`src/rtl/alu_op_sequencer.sv`:
```
// Command-driven sequencer for one 20-bit ALU operation at a time, including an
// iterative shift-add multiply; valid/ready on both command and result sides.
module alu_op_sequencer #(
    parameter int unsigned WIDTH = 20
) (
    input  logic             clk,
    input  logic             reset,
    input  logic             cmd_valid,
    output logic             cmd_ready,
    input  logic [3:0]       cmd_op,
    input  logic [WIDTH-1:0] cmd_a,
    input  logic [WIDTH-1:0] cmd_b,
    output logic             res_valid,
    input  logic             res_ready,
    output logic [WIDTH-1:0] res_data,
    output logic             res_zero,
    output logic             res_carry,
    output logic             res_ovf,
    output logic             res_err,
    output logic             busy
);

    localparam int unsigned ACC_W = 2 * WIDTH;
    localparam int unsigned CNT_W = $clog2(WIDTH);
    localparam int unsigned SUM_W = WIDTH + 1;

    localparam logic [3:0] OP_ADD  = 4'd0;
    localparam logic [3:0] OP_ADDC = 4'd1;
    localparam logic [3:0] OP_SUB  = 4'd2;
    localparam logic [3:0] OP_AND  = 4'd3;
    localparam logic [3:0] OP_OR   = 4'd4;
    localparam logic [3:0] OP_XOR  = 4'd5;
    localparam logic [3:0] OP_NOT  = 4'd6;
    localparam logic [3:0] OP_SHL  = 4'd7;
    localparam logic [3:0] OP_SHR  = 4'd8;
    localparam logic [3:0] OP_INC  = 4'd9;
    localparam logic [3:0] OP_PASS = 4'd10;
    localparam logic [3:0] OP_MUL  = 4'd11;

    typedef enum logic [1:0] {
        S_IDLE = 2'd0,
        S_EXEC = 2'd1,
        S_MUL  = 2'd2,
        S_DONE = 2'd3
    } state_t;

    state_t             state;
    state_t             state_next;

    logic [3:0]         op_q;
    logic [WIDTH-1:0]   a_q;
    logic [WIDTH-1:0]   b_q;
    logic               carry_flag;

    logic [ACC_W-1:0]   acc_q;
    logic [ACC_W-1:0]   mcand_q;
    logic [WIDTH-1:0]   mplier_q;
    logic [CNT_W-1:0]   cnt_q;

    logic [WIDTH-1:0]   exec_data;
    logic               exec_carry;
    logic               exec_err;
    logic               exec_upd_carry;
    logic [SUM_W-1:0]   exec_sum;
    logic [ACC_W-1:0]   mul_next;
    logic               mul_last;

    // State register
    always_ff @(posedge clk) begin
        if (reset) begin
            state <= S_IDLE;
        end else begin
            state <= state_next;
        end
    end

    // Next-state and handshake/status decode
    always_comb begin
        state_next = state;
        cmd_ready  = 1'b0;
        busy       = 1'b1;
        unique case (state)
            S_IDLE: begin
                busy      = 1'b0;
                cmd_ready = ~reset;
                if (cmd_valid) begin
                    state_next = (cmd_op == OP_MUL) ? S_MUL : S_EXEC;
                end
            end
            S_EXEC: state_next = S_DONE;
            S_MUL: begin
                if (mul_last) begin
                    state_next = S_DONE;
                end
            end
            S_DONE: begin
                if (res_ready) begin
                    state_next = S_IDLE;
                end
            end
            default: state_next = S_IDLE;
        endcase
    end

    // Single-cycle ALU result for the EXEC state
    always_comb begin
        exec_data      = '0;
        exec_carry     = 1'b0;
        exec_err       = 1'b0;
        exec_upd_carry = 1'b0;
        exec_sum       = '0;
        case (op_q)
            OP_ADD: begin
                exec_sum       = {1'b0, a_q} + {1'b0, b_q};
                exec_data      = exec_sum[WIDTH-1:0];
                exec_carry     = exec_sum[WIDTH];
                exec_upd_carry = 1'b1;
            end
            OP_ADDC: begin
                exec_sum       = {1'b0, a_q} + {1'b0, b_q} + SUM_W'(carry_flag);
                exec_data      = exec_sum[WIDTH-1:0];
                exec_carry     = exec_sum[WIDTH];
                exec_upd_carry = 1'b1;
            end
            OP_SUB: begin
                exec_data      = a_q - b_q;
                exec_carry     = (a_q < b_q);
                exec_upd_carry = 1'b1;
            end
            OP_AND:  exec_data = a_q & b_q;
            OP_OR:   exec_data = a_q | b_q;
            OP_XOR:  exec_data = a_q ^ b_q;
            OP_NOT:  exec_data = ~a_q;
            OP_SHL:  exec_data = a_q << b_q[3:0];
            OP_SHR:  exec_data = a_q >> b_q[3:0];
            OP_INC:  exec_data = a_q + WIDTH'(1);
            OP_PASS: exec_data = b_q;
            OP_MUL:  exec_data = '0;
            default: exec_err  = 1'b1;
        endcase
    end

    // One multiplier bit per cycle, LSB first
    assign mul_next = acc_q + (mplier_q[0] ? mcand_q : '0);
    assign mul_last = (cnt_q == CNT_W'(WIDTH - 1));

    // Operand capture, multiply iteration and registered result outputs
    always_ff @(posedge clk) begin
        if (reset) begin
            op_q       <= '0;
            a_q        <= '0;
            b_q        <= '0;
            carry_flag <= 1'b0;
            acc_q      <= '0;
            mcand_q    <= '0;
            mplier_q   <= '0;
            cnt_q      <= '0;
            res_valid  <= 1'b0;
            res_data   <= '0;
            res_zero   <= 1'b0;
            res_carry  <= 1'b0;
            res_ovf    <= 1'b0;
            res_err    <= 1'b0;
        end else begin
            unique case (state)
                S_IDLE: begin
                    if (cmd_valid) begin
                        op_q     <= cmd_op;
                        a_q      <= cmd_a;
                        b_q      <= cmd_b;
                        acc_q    <= '0;
                        mcand_q  <= ACC_W'(cmd_a);
                        mplier_q <= cmd_b;
                        cnt_q    <= '0;
                    end
                end
                S_EXEC: begin
                    res_valid <= 1'b1;
                    res_data  <= exec_data;
                    res_zero  <= ~|exec_data;
                    res_carry <= exec_carry;
                    res_ovf   <= 1'b0;
                    res_err   <= exec_err;
                    if (exec_upd_carry) begin
                        carry_flag <= exec_carry;
                    end
                end
                S_MUL: begin
                    acc_q    <= mul_next;
                    mcand_q  <= mcand_q << 1;
                    mplier_q <= mplier_q >> 1;
                    cnt_q    <= cnt_q + CNT_W'(1);
                    if (mul_last) begin
                        res_valid <= 1'b1;
                        res_data  <= mul_next[WIDTH-1:0];
                        res_zero  <= ~|mul_next[WIDTH-1:0];
                        res_carry <= 1'b0;
                        res_ovf   <= |mul_next[ACC_W-1:WIDTH];
                        res_err   <= 1'b0;
                    end
                end
                S_DONE: begin
                    if (res_ready) begin
                        res_valid <= 1'b0;
                        res_data  <= '0;
                        res_zero  <= 1'b0;
                        res_carry <= 1'b0;
                        res_ovf   <= 1'b0;
                        res_err   <= 1'b0;
                    end
                end
                default: ;
            endcase
        end
    end

endmodule

```
`config.mk`:
```
export PLATFORM = ihp-sg13g2
export DESIGN_NAME = alu_op_sequencer
export DESIGN_NICKNAME = d
export VERILOG_FILES = /design/src/rtl/alu_op_sequencer.sv
export SDC_FILE = /design/constraint.sdc
export NUM_CORES = 1
export LEC_CHECK = 0
export ABC_CLOCK_PERIOD_IN_PS = 4100
export BUFFER_PORTS_ARGS = -buffer_cell sg13g2_buf_2
export CAP_MARGIN = 30
export CORE_MARGIN = 25
export CORE_UTILIZATION = 30
export CTS_CLUSTER_DIAMETER = 40
export DETAILED_ROUTE_END_ITERATION = 7
export MAX_ROUTING_LAYER = Metal4
export PLACE_DENSITY = 0.53
export SKIP_LAST_GASP = 1
export SYNTH_ARGS = -nofsm -noshare
export SYNTH_HDL_FRONTEND = slang
export SYNTH_SLANG_ARGS = --single-unit
export TNS_END_PERCENT = 1
```
`constraint.sdc`:
```
create_clock -name clk -period 4.1 [get_ports clk]
set_input_delay 0.615 -clock clk [delete_from_list [all_inputs] [get_ports clk]]
set_output_delay 0.615 -clock clk [all_outputs]
set_load 0.02 [all_outputs]
```
==> run_results.csv, run 1 <==
group,metric,value,unit
worst_setup_path,path_max_fanout,8,
yosys,synth-main-ff-cell,"dfrbpq_1",
drt,vias_per_cell,6.56,
yosys,syn_inst,2856,
yosys,avgSynthCellArea,12.0,um2
drt,wirelength,96.2,mm
drt,drc,0,
grt,antenna_found_initial,0,
clocking,postCtsSetupRepairBufs,0,
job,maxCapViolations,0,
final_layout,layout_common_cells,"nand2_1, nor2_1, buf_1",
clocking,cts_sinks,177,
floorplanning,tap_cells,0,
yosys,synth_top_area_share,0.253,
power_and_ir_drop,power_density,165,nW/um2
timing,drv_fanout,1,
status,outcome,"finished, violations left",
worst_setup_path,required,4.28,ns
clocking,cts_made_buffers,49,
yosys,ys_ff_latch,177,
grt,grt_pass1_vias,20700,
worst_setup_path,cp_data_arrival_time,3.54,ns
final_layout,fin_area,37800,um2
grt,grt_pass1_wl,145,mm
drt,dr.pass1.iters,5,
worst_setup_path,cp-end-kind,"register",
min_path,hold_path_class,"reg2reg",
yosys,syn_area,34300,um2
clocking,cts-root-buf,"buf_16",
grt,grt.overflow.total,0,
power_and_ir_drop,irDropWorstVdd,4.42,mV
final_layout,areaGrowthSynthToFinish,10.4,%
clocking,cts.path.max_buffers,3,
timing,fin_tns_setup,0,ns
drt,final_antenna_net_count,0,
timing,skew,0.0155,ns
floorplanning,ioPinCount,75,
clocking,insertion_delay,0.31,ns
power_and_ir_drop,p_leak,4830,nW
yosys,ys_types,37,
final_layout,drive_gt1_frac,0.0428,
final_layout,antennaDiodeCount,0,
timing,finalSetupViolations,0,
clocking,cts.repair.resized,0,
timing,drv_slew,0,
placed_design,place_congestion,0.713,
yosys,synth_warnings,1,
grt,grt_max_degree,17,
placed_design,dpl_cell_area,35500,um2
yosys,yosysTopAreaCell,"dfrbpq_1",
drt,wire_per_inst,31.0,um
timing,hold_viol_final,0,
clocking,path_clk_slew,0.02,ns
worst_setup_path,critical_path_class,"reg2reg",
timing,period_needed,3.36,ns
clocking,htreeDepth,5,
floorplanning,start_util,0.302,
timing,max_freq,297,MHz
worst_setup_path,critPathLaunchType,"register",
clocking,cts_hold_buf,0,
placed_design,hpwl,78.5,mm
floorplanning,chipHeight,388,um
final_layout,layout_commonest_cell,"nand2_1",
yosys,synth_seq_area_share,0.253,
timing,rsz0062_at_grt,"false",
final_layout,nets,3140,
placed_design,port_buffers,74,
timing,slew_headroom,0.691,
floorplanning,die-area,151000,um2
timing,fin_crit_sh,0.820,
drt,vias,20400,
yosys,synth_area_leaders,"dfrbpq_1, nand2_1, o21ai_1, a21oi_1, buf_1",
floorplanning,core_area,114000,um2
floorplanning,row_count,89,
grt,grt_use_total,0.114,
drt,drt_iter0_drc,1308,
status,violations,"max-fanout violations",
floorplanning,die_w,388,um
clocking,cts_tree,"done",
timing,tightest_slew,0.774,ns
## cells in the mapped netlist, types with 8 or more instances
master and count:
and4_1 12, xor2_1 69, and2_1 66, a22oi_1 124
dfrbpq_1 177, buf_1 326, nand2b_1 34, o21ai_1 270
mux2_1 53, mux4_1 29, and3_1 8, nor2b_1 68
nand3_1 104, nor4_1 22, inv_1 74, or2_1 38
buf_4 14, buf_2 37, xnor2_1 81, nor2_1 318
nand4_1 34, or3_1 13, nand3b_1 22, nor3_1 58
a21oi_1 268, a21o_1 33, or4_1 12, nand2_1 399
a221oi_1 80
## power by group
group / switching, mW / internal (mW)
clock: 0.728 / 1.74
sequential: 0.0768 / 2.47
combinational: 0.804 / 0.421
total: 1.61 / 4.63
## through the flow
step	hold WS, ns	total power [mW]	instances	worst slack (ns)	util
global placement	0.293	3.76	3041	0.783	0.313
detailed placement	0.293	3.76	3041	0.863	0.313
CTS	0.300	6.26	3105	0.792	0.333
finish	0.301	6.24	3105	0.738	0.333
global route	0.314	6.49	3105	0.506	0.333
floorplan	0.278	3.38	3032	1.64	-
## critical path: stages (launching register included)
cell and delay, ns:
dfrbpq_1 0.31, buf_1 0.20, and4_1 0.26, and3_1 0.19
nand3_1 0.24, nor3_1 0.32, nand4_1 0.27, or2_1 0.19
nor2_1 0.16, xor2_1 0.11, a221oi_1 0.20, nand3_1 0.15
nor4_1 0.23, nand4_1 0.18, or3_1 0.17, o21ai_1 0.04
## final cells by class
| cell class | instances | area (um2) |
|---|---|---|
| Sequential cell | 177 | 8670 |
| Multi-Input combinational cell | 2222 | 22200 |
| Clock inverter | 15 | 81.6 |
| Fill cell | 7770 | 75700 |
| Tie cell | 177 | 1280 |
| Timing Repair Buffer | 390 | 2970 |
| Inverter | 75 | 410 |
| Clock buffer | 49 | 2220 |
## metal layers
metal,part of all wire,wire length [um],GRT usage
Metal2,0.45,42900,0.175
Metal4,0.033,3180,0.000979
Metal3,0.52,50100,0.155
Metal5,0,0,-
## logic make-up after synthesis
logic type	count (synthesis)	synth area share
AO/OA/AOI/OAI	776	0.228
XOR/XNOR	150	0.0635
buffers and inverters	456	0.0994
flip-flops	177	0.253
multiplexers	82	0.0603
other	1	0.000212
AND/OR/NAND/NOR	1214	0.296
## flip-flops by register name, summed over array words and instances, names as in the netlist, 2 cells and up
register / cells
acc_q: 40
mcand_q: 40
a_q: 20
b_q: 20
mplier_q: 20
res_data: 20
cnt_q: 5
op_q: 4
state: 2
## path summary, 6_finish.rpt
kind,start,cells after the start,end,slack (ns)
worst max-delay path,a_q[2]$_SDFFE_PP0P_,15,res_zero$_SDFFE_PP0P_,0.74
worst max register to register,a_q[2]$_SDFFE_PP0P_,15,res_zero$_SDFFE_PP0P_,0.74
worst min-delay path,res_err$_SDFFE_PP0P_,2,res_err$_SDFFE_PP0P_,0.30
worst min register to register,res_err$_SDFFE_PP0P_,2,res_err$_SDFFE_PP0P_,0.30
Power figures use the tool's default switching activity.
==> inputs of run 2 (changes only) <==
--- a/config.mk
+++ b/config.mk
@@ -5,7 +5,7 @@
 export SDC_FILE = /design/constraint.sdc
 export NUM_CORES = 1
 export LEC_CHECK = 0
-export ABC_CLOCK_PERIOD_IN_PS = 4100
+export ABC_CLOCK_PERIOD_IN_PS = 3050
 export BUFFER_PORTS_ARGS = -buffer_cell sg13g2_buf_2
 export CAP_MARGIN = 30
 export CORE_MARGIN = 25
@@ -13,7 +13,7 @@
 export CTS_CLUSTER_DIAMETER = 40
 export DETAILED_ROUTE_END_ITERATION = 7
 export MAX_ROUTING_LAYER = Metal4
-export PLACE_DENSITY = 0.53
+export PLACE_DENSITY = 0.55
 export SKIP_LAST_GASP = 1
 export SYNTH_ARGS = -nofsm -noshare
 export SYNTH_HDL_FRONTEND = slang
==> constraint.sdc (replaced) <==
create_clock -name clk -period 3.05 [get_ports clk]
set_input_delay 0.4575 -clock clk [delete_from_list [all_inputs] [get_ports clk]]
set_output_delay 0.4575 -clock clk [all_outputs]
set_load 0.02 [all_outputs]
==> run_results.csv, run 2 (same netlist as run 1, synthesis figures left out) <==
group,metric,value,unit
worst_setup_path,path_max_fanout,8,
final_layout,top_regs,"acc_q x40, mcand_q x40",
power_and_ir_drop,p_leak,4790,nW
grt,grt_pass1_vias,20700,
worst_setup_path,r2r-start,"a_q[0]$_SDFFE_PP0P_",
timing,skew,0.0134,ns
final_layout,drive_gt1_frac,0.0544,
timing,tightest_slew,0.700,ns
clocking,htreeDepth,5,
placed_design,hpwl,78.2,mm
placed_design,dpl_cell_area,36200,um2
power_and_ir_drop,power_density,218,nW/um2
grt,antenna_found_initial,0,
worst_setup_path,critical_path_class,"reg2reg",
final_layout,fill_cells,7726,
floorplanning,row_count,89,
timing,rsz0062_at_grt,"true",
floorplanning,die-area,151000,um2
clocking,cts_sinks,177,
drt,drc,0,
placed_design,numPlacedInstances,3120,
grt,grt_use_total,0.112,
drt,dr.pass1.iters,5,
grt,grt_use_metal4,0.00193,
clocking,cts_made_buffers,49,
timing,slew_headroom,0.721,
drt,final_antenna_net_count,0,
status,outcome,"finished, violations left",
floorplanning,chipHeight,388,um
floorplanning,die_w,388,um
placed_design,port_buffers,74,
timing,period_needed,2.89,ns
clocking,cts_hold_buf,0,
grt,grt_pass1_wl,144,mm
clocking,cts_tree,"done",
worst_setup_path,setup.worst_path.start,"a_q[0]$_SDFFE_PP0P_",
power_and_ir_drop,irDropWorstVdd,11.8,mV
clocking,cts.path.max_buffers,3,
min_path,hold_path_class,"reg2reg",
timing,finalSetupViolations,0,
final_layout,antennaDiodeCount,0,
floorplanning,ioPinCount,75,
timing,max_freq,346,MHz
final_layout,final_cell_count_no_fill,3201,
final_layout,nets,3236,
floorplanning,start_util,0.302,
worst_setup_path,cp_data_arrival_time,3.06,ns
drt,vias,20500,
timing,fin_crit_sh,0.947,
floorplanning,tap_cells,0,
floorplanning,core_area,114000,um2
drt,vias_per_cell,6.40,
timing,drv_fanout,1,
worst_setup_path,cp-end-kind,"register",
drt,wirelength_metal2,42.5,mm
timing,fin_tns_setup,0,ns
placed_design,place_congestion,0.664,
worst_setup_path,critPathLaunchType,"register",
final_layout,fin_area,38700,um2
final_layout,layout_common_cells,"nand2_1, buf_1, nor2_1",
timing,hold_viol_final,0,
min_path,whs_path_depth,2,
clocking,path_clk_slew,0.03,ns
final_layout,layout_commonest_cell,"nand2_1",
drt,wl_metal4,3.63,mm
drt,wl_metal3,49.3,mm
clocking,insertion_delay,0.31,ns
grt,grt.overflow.total,0,
grt,top_usage_layer,"Metal2",
grt,metal3_usage,0.153,
drt,drt_iter0_drc,1245,
min_path,worstHoldStart,"res_err$_SDFFE_PP0P_",
grt,grt_max_degree,17,
timing,drv_slew,0,
worst_setup_path,reg2reg_depth,16,
status,violations,"max-fanout violations",
clocking,cts-root-buf,"buf_16",
grt,use_metal2,0.173,
drt,wire_per_inst,29.8,um
job,maxCapViolations,0,
final_layout,areaGrowthSynthToFinish,12.8,%
worst_setup_path,required,3.23,ns
drt,wirelength,95.3,mm
run 2: cell type report:
type                       count  area, um2  area share
tie                          177       1280      0.0332
inverter                      75        410      0.0106
clock buffer                  49       2220      0.0574
timing repair buffer         486       3760      0.0973
multi-input combinational   2222      22300       0.575
sequential                   177       8670       0.224
clock inverter                15       81.6     0.00211
run 2: metal layers:
layer | vias to the layer above | part of all wire
Metal1 | 10500 | -
Metal4 | 0 | 0.038
Metal2 | 9512 | 0.45
Metal3 | 515 | 0.52
Metal5 | - | 0
run 2: stage by stage:
step / utilization / power [mW] / hold WS (ns) / setup WS (ns)
2_1_floorplan: - / 4.54 / 0.278 / 0.589
3_3_place_gp: 0.319 / 5.10 / 0.286 / -0.186
6_report: 0.341 / 8.45 / 0.296 / 0.162
5_1_grt: 0.341 / 8.78 / 0.251 / -0.0410
3_5_place_dp: 0.319 / 5.10 / 0.290 / -0.176
4_1_cts: 0.339 / 8.45 / 0.275 / 0.00888
run 2: worst max-delay path, stage by stage (launching register included):
cell	delay (ns)
dfrbpq_1	0.23
buf_1	0.13
buf_1	0.19
nor2b_1	0.09
nand3_1	0.08
nand4_1	0.23
and4_1	0.20
or4_1	0.25
and4_1	0.11
or3_1	0.20
a21oi_1	0.18
or3_1	0.14
nand3_1	0.11
nor4_1	0.26
nand4_1	0.16
or3_1	0.15
o21ai_1	0.04
run 2: final timing paths:
path | to | slack [ns]
max | res_zero$_SDFFE_PP0P_ | 0.16
min | res_err$_SDFFE_PP0P_ | 0.30
max reg2reg | res_zero$_SDFFE_PP0P_ | 0.16
min reg2reg | res_err$_SDFFE_PP0P_ | 0.30
run 2: where the power goes:
group,internal [mW],switching (mW)
logic,0.612,1.09
registers,3.32,0.104
clock network,2.34,0.983
run 2: what timing repair did:
item | CTS | global route
endpoints found under the hold margin | 0 | 0
gates resized for setup | 2 | 8
pin swaps | 0 | 13
setup buffers | 0 | 17
endpoints found under the setup margin | 1 | 11
==> inputs of run 3 (changes only) <==
--- a/config.mk
+++ b/config.mk
@@ -5,13 +5,14 @@
 export SDC_FILE = /design/constraint.sdc
 export NUM_CORES = 1
 export LEC_CHECK = 0
-export ABC_CLOCK_PERIOD_IN_PS = 3050
+export ABC_CLOCK_PERIOD_IN_PS = 2650
 export BUFFER_PORTS_ARGS = -buffer_cell sg13g2_buf_2
 export CAP_MARGIN = 30
 export CORE_MARGIN = 25
 export CORE_UTILIZATION = 30
 export CTS_CLUSTER_DIAMETER = 40
 export DETAILED_ROUTE_END_ITERATION = 7
+export HOLD_SLACK_MARGIN = 0.15
 export MAX_ROUTING_LAYER = Metal4
 export PLACE_DENSITY = 0.55
 export SKIP_LAST_GASP = 1
==> constraint.sdc (replaced) <==
create_clock -name clk -period 2.65 [get_ports clk]
set_input_delay 0.3975 -clock clk [delete_from_list [all_inputs] [get_ports clk]]
set_output_delay 0.3975 -clock clk [all_outputs]
set_load 0.02 [all_outputs]
==> run_results.csv, run 3 (same netlist as run 1, synthesis figures left out) <==
group,metric,value,unit
status,outcome,"finished, violations left",
status,violations,"max-fanout violations, negative setup slack",
clocking,cts_tree,"done",
floorplanning,ioPinCount,75,
timing,hold_ws,0.282,ns
drt,wirelength,97.4,mm
placed_design,dpl_cell_area,37800,um2
drt,wl_metal3,50.6,mm
timing,hold_viol_final,0,
floorplanning,tap_cells,0,
drt,drt_iter0_drc,1218,
drt,dr.pass1.iters,5,
worst_setup_path,required,2.82,ns
clocking,path_clk_slew,0.03,ns
clocking,cts_sinks,177,
floorplanning,row_count,89,
clocking,cts-root-buf,"buf_16",
final_layout,top_regs,"acc_q x40, mcand_q x40",
power_and_ir_drop,switchingPower,2.55,mW
final_layout,seq_area,8680,um2
timing,drv_slew,0,
min_path,whs_path_depth,3,
drt,final_antenna_net_count,0,
timing,skew,0.0162,ns
clocking,cts.path.max_buffers,3,
power_and_ir_drop,finalPower,9.88,mW
power_and_ir_drop,p_int,7.32,mW
power_and_ir_drop,pwr-share-seq,0.397,
power_and_ir_drop,p_leak,4700,nW
job,maxCapViolations,0,
timing,fin_crit_sh,1.01,
drt,vias,21200,
timing,timing.final.ws_setup,-0.0354,ns
placed_design,place_congestion,0.647,
drt,wl_metal4,3.13,mm
power_and_ir_drop,p_comb_frac,0.215,
placed_design,hpwl,80.5,mm
floorplanning,die_w,388,um
clocking,cts_made_buffers,49,
placed_design,port_buffers,74,
final_layout,antennaDiodeCount,0,
grt,grt_max_degree,17,
final_layout,areaGrowthSynthToFinish,18.3,%
power_and_ir_drop,irDropWorstVdd,5.91,mV
grt,antenna_found_initial,0,
final_layout,multi_input_area,22300,um2
power_and_ir_drop,clkPwrFrac,0.387,
worst_setup_path,path_max_fanout,8,
final_layout,layout_commonest_cell,"buf_1",
timing,rsz0062_at_grt,"true",
drt,wirelength_metal2,43.6,mm
final_layout,final_cell_count_no_fill,3401,
worst_setup_path,critPathLaunchType,"register",
final_layout,layout_common_cells,"buf_1, nand2_1, nor2_1",
power_and_ir_drop,power_density,244,nW/um2
drt,drc,0,
floorplanning,chipHeight,388,um
placed_design,pre_cts_ws,-0.253,ns
final_layout,fin_area,40600,um2
clocking,cts_hold_buf,0,
min_path,hold_path_class,"in2reg",
timing,max_freq,372,MHz
floorplanning,start_util,0.302,
clocking,insertion_delay,0.31,ns
timing,drv_fanout,1,
final_layout,nets,3436,
floorplanning,die-area,151000,um2
timing,period_needed,2.69,ns
worst_setup_path,critical_path_class,"reg2reg",
worst_setup_path,cp-end-kind,"register",
final_layout,drive_gt1_frac,0.0723,
placed_design,numPlacedInstances,3307,
floorplanning,core_area,114000,um2
drt,vias_per_cell,6.22,
timing,tightest_slew,0.556,ns
drt,wire_per_inst,28.6,um
final_layout,fill_cells,7644,
grt,grt_pass1_wl,146,mm
grt,grt_pass1_vias,21600,
worst_setup_path,cp_data_arrival_time,2.85,ns
clocking,htreeDepth,5,
timing,slew_headroom,0.778,
power_and_ir_drop,p_sw_frac,0.258,
timing,finalSetupViolations,2,
grt,grt_use_total,0.114,
worst_setup_path,reg2reg_depth,16,
grt,grt.overflow.total,0,
## run 3: cell count changes in the layout (fill, tap and decap cells not counted), sizes merged
cell,previous run,this run
buf,535,735
## run 3: path summary, 6_finish.rpt
check | startpoint | to | slack, ns
worst min-delay path | cmd_b[6] | b_q[6]$_SDFFE_PP0P_ | 0.28
worst max register to register | b_q[0]$_SDFFE_PP0P_ | res_zero$_SDFFE_PP0P_ | -0.04
worst min register to register | res_err$_SDFFE_PP0P_ | res_err$_SDFFE_PP0P_ | 0.29
worst max-delay path | b_q[0]$_SDFFE_PP0P_ | res_zero$_SDFFE_PP0P_ | -0.04
## run 3: through the flow
step	util	setup TNS, ns
final	0.357	-0.0477
after global routing	0.357	-1.48
after CTS	0.354	-0.0488
after detailed placement	0.333	-0.517
after global placement	0.333	-0.255
after floorplan	-	0
## run 3: power by group through the flow
stage          sequential (mW)  clock (mW)  combinational, mW
6_report                  3.93        3.83               2.13
3_5_place_dp              3.95           0               2.05
4_1_cts                   3.92        3.88               2.07
2_1_floorplan             3.89           0               1.34
3_3_place_gp              3.95           0               2.05
5_1_grt                   3.94        4.00               2.32
## run 3: critical path: stages, from the launching register on
cell      delay (ns)
dfrbpq_1        0.17
buf_1           0.14
buf_8           0.13
buf_2           0.19
mux4_1          0.32
buf_1           0.11
a221oi_1        0.13
a21oi_1         0.07
a221oi_1        0.15
o21ai_1         0.15
nand3b_1        0.21
nor4_2          0.18
buf_2           0.11
nand3_1         0.08
or4_1           0.22
or3_1           0.14
o21ai_1         0.04
## run 3: repair_timing
action | CTS | global route
pin swaps | 6 | 27
setup endpoints to repair | 6 | 16
setup buffers | 5 | 25
gates resized for setup | 8 | 28
## run 3: layout make-up
type,instances,share of cell area
inverters,75,0.0101
repair buffers,686,0.137
multi-input cells,2222,0.551
clock inverters,15,0.00201
clock buffers,49,0.0548
tie cells,177,0.0317
flip-flops and latches,177,0.214
## run 3: metal layers
metal,GRT usage,part of all wire
Metal4,0.00148,0.032
Metal2,0.175,0.45
Metal5,-,0
Metal3,0.156,0.52
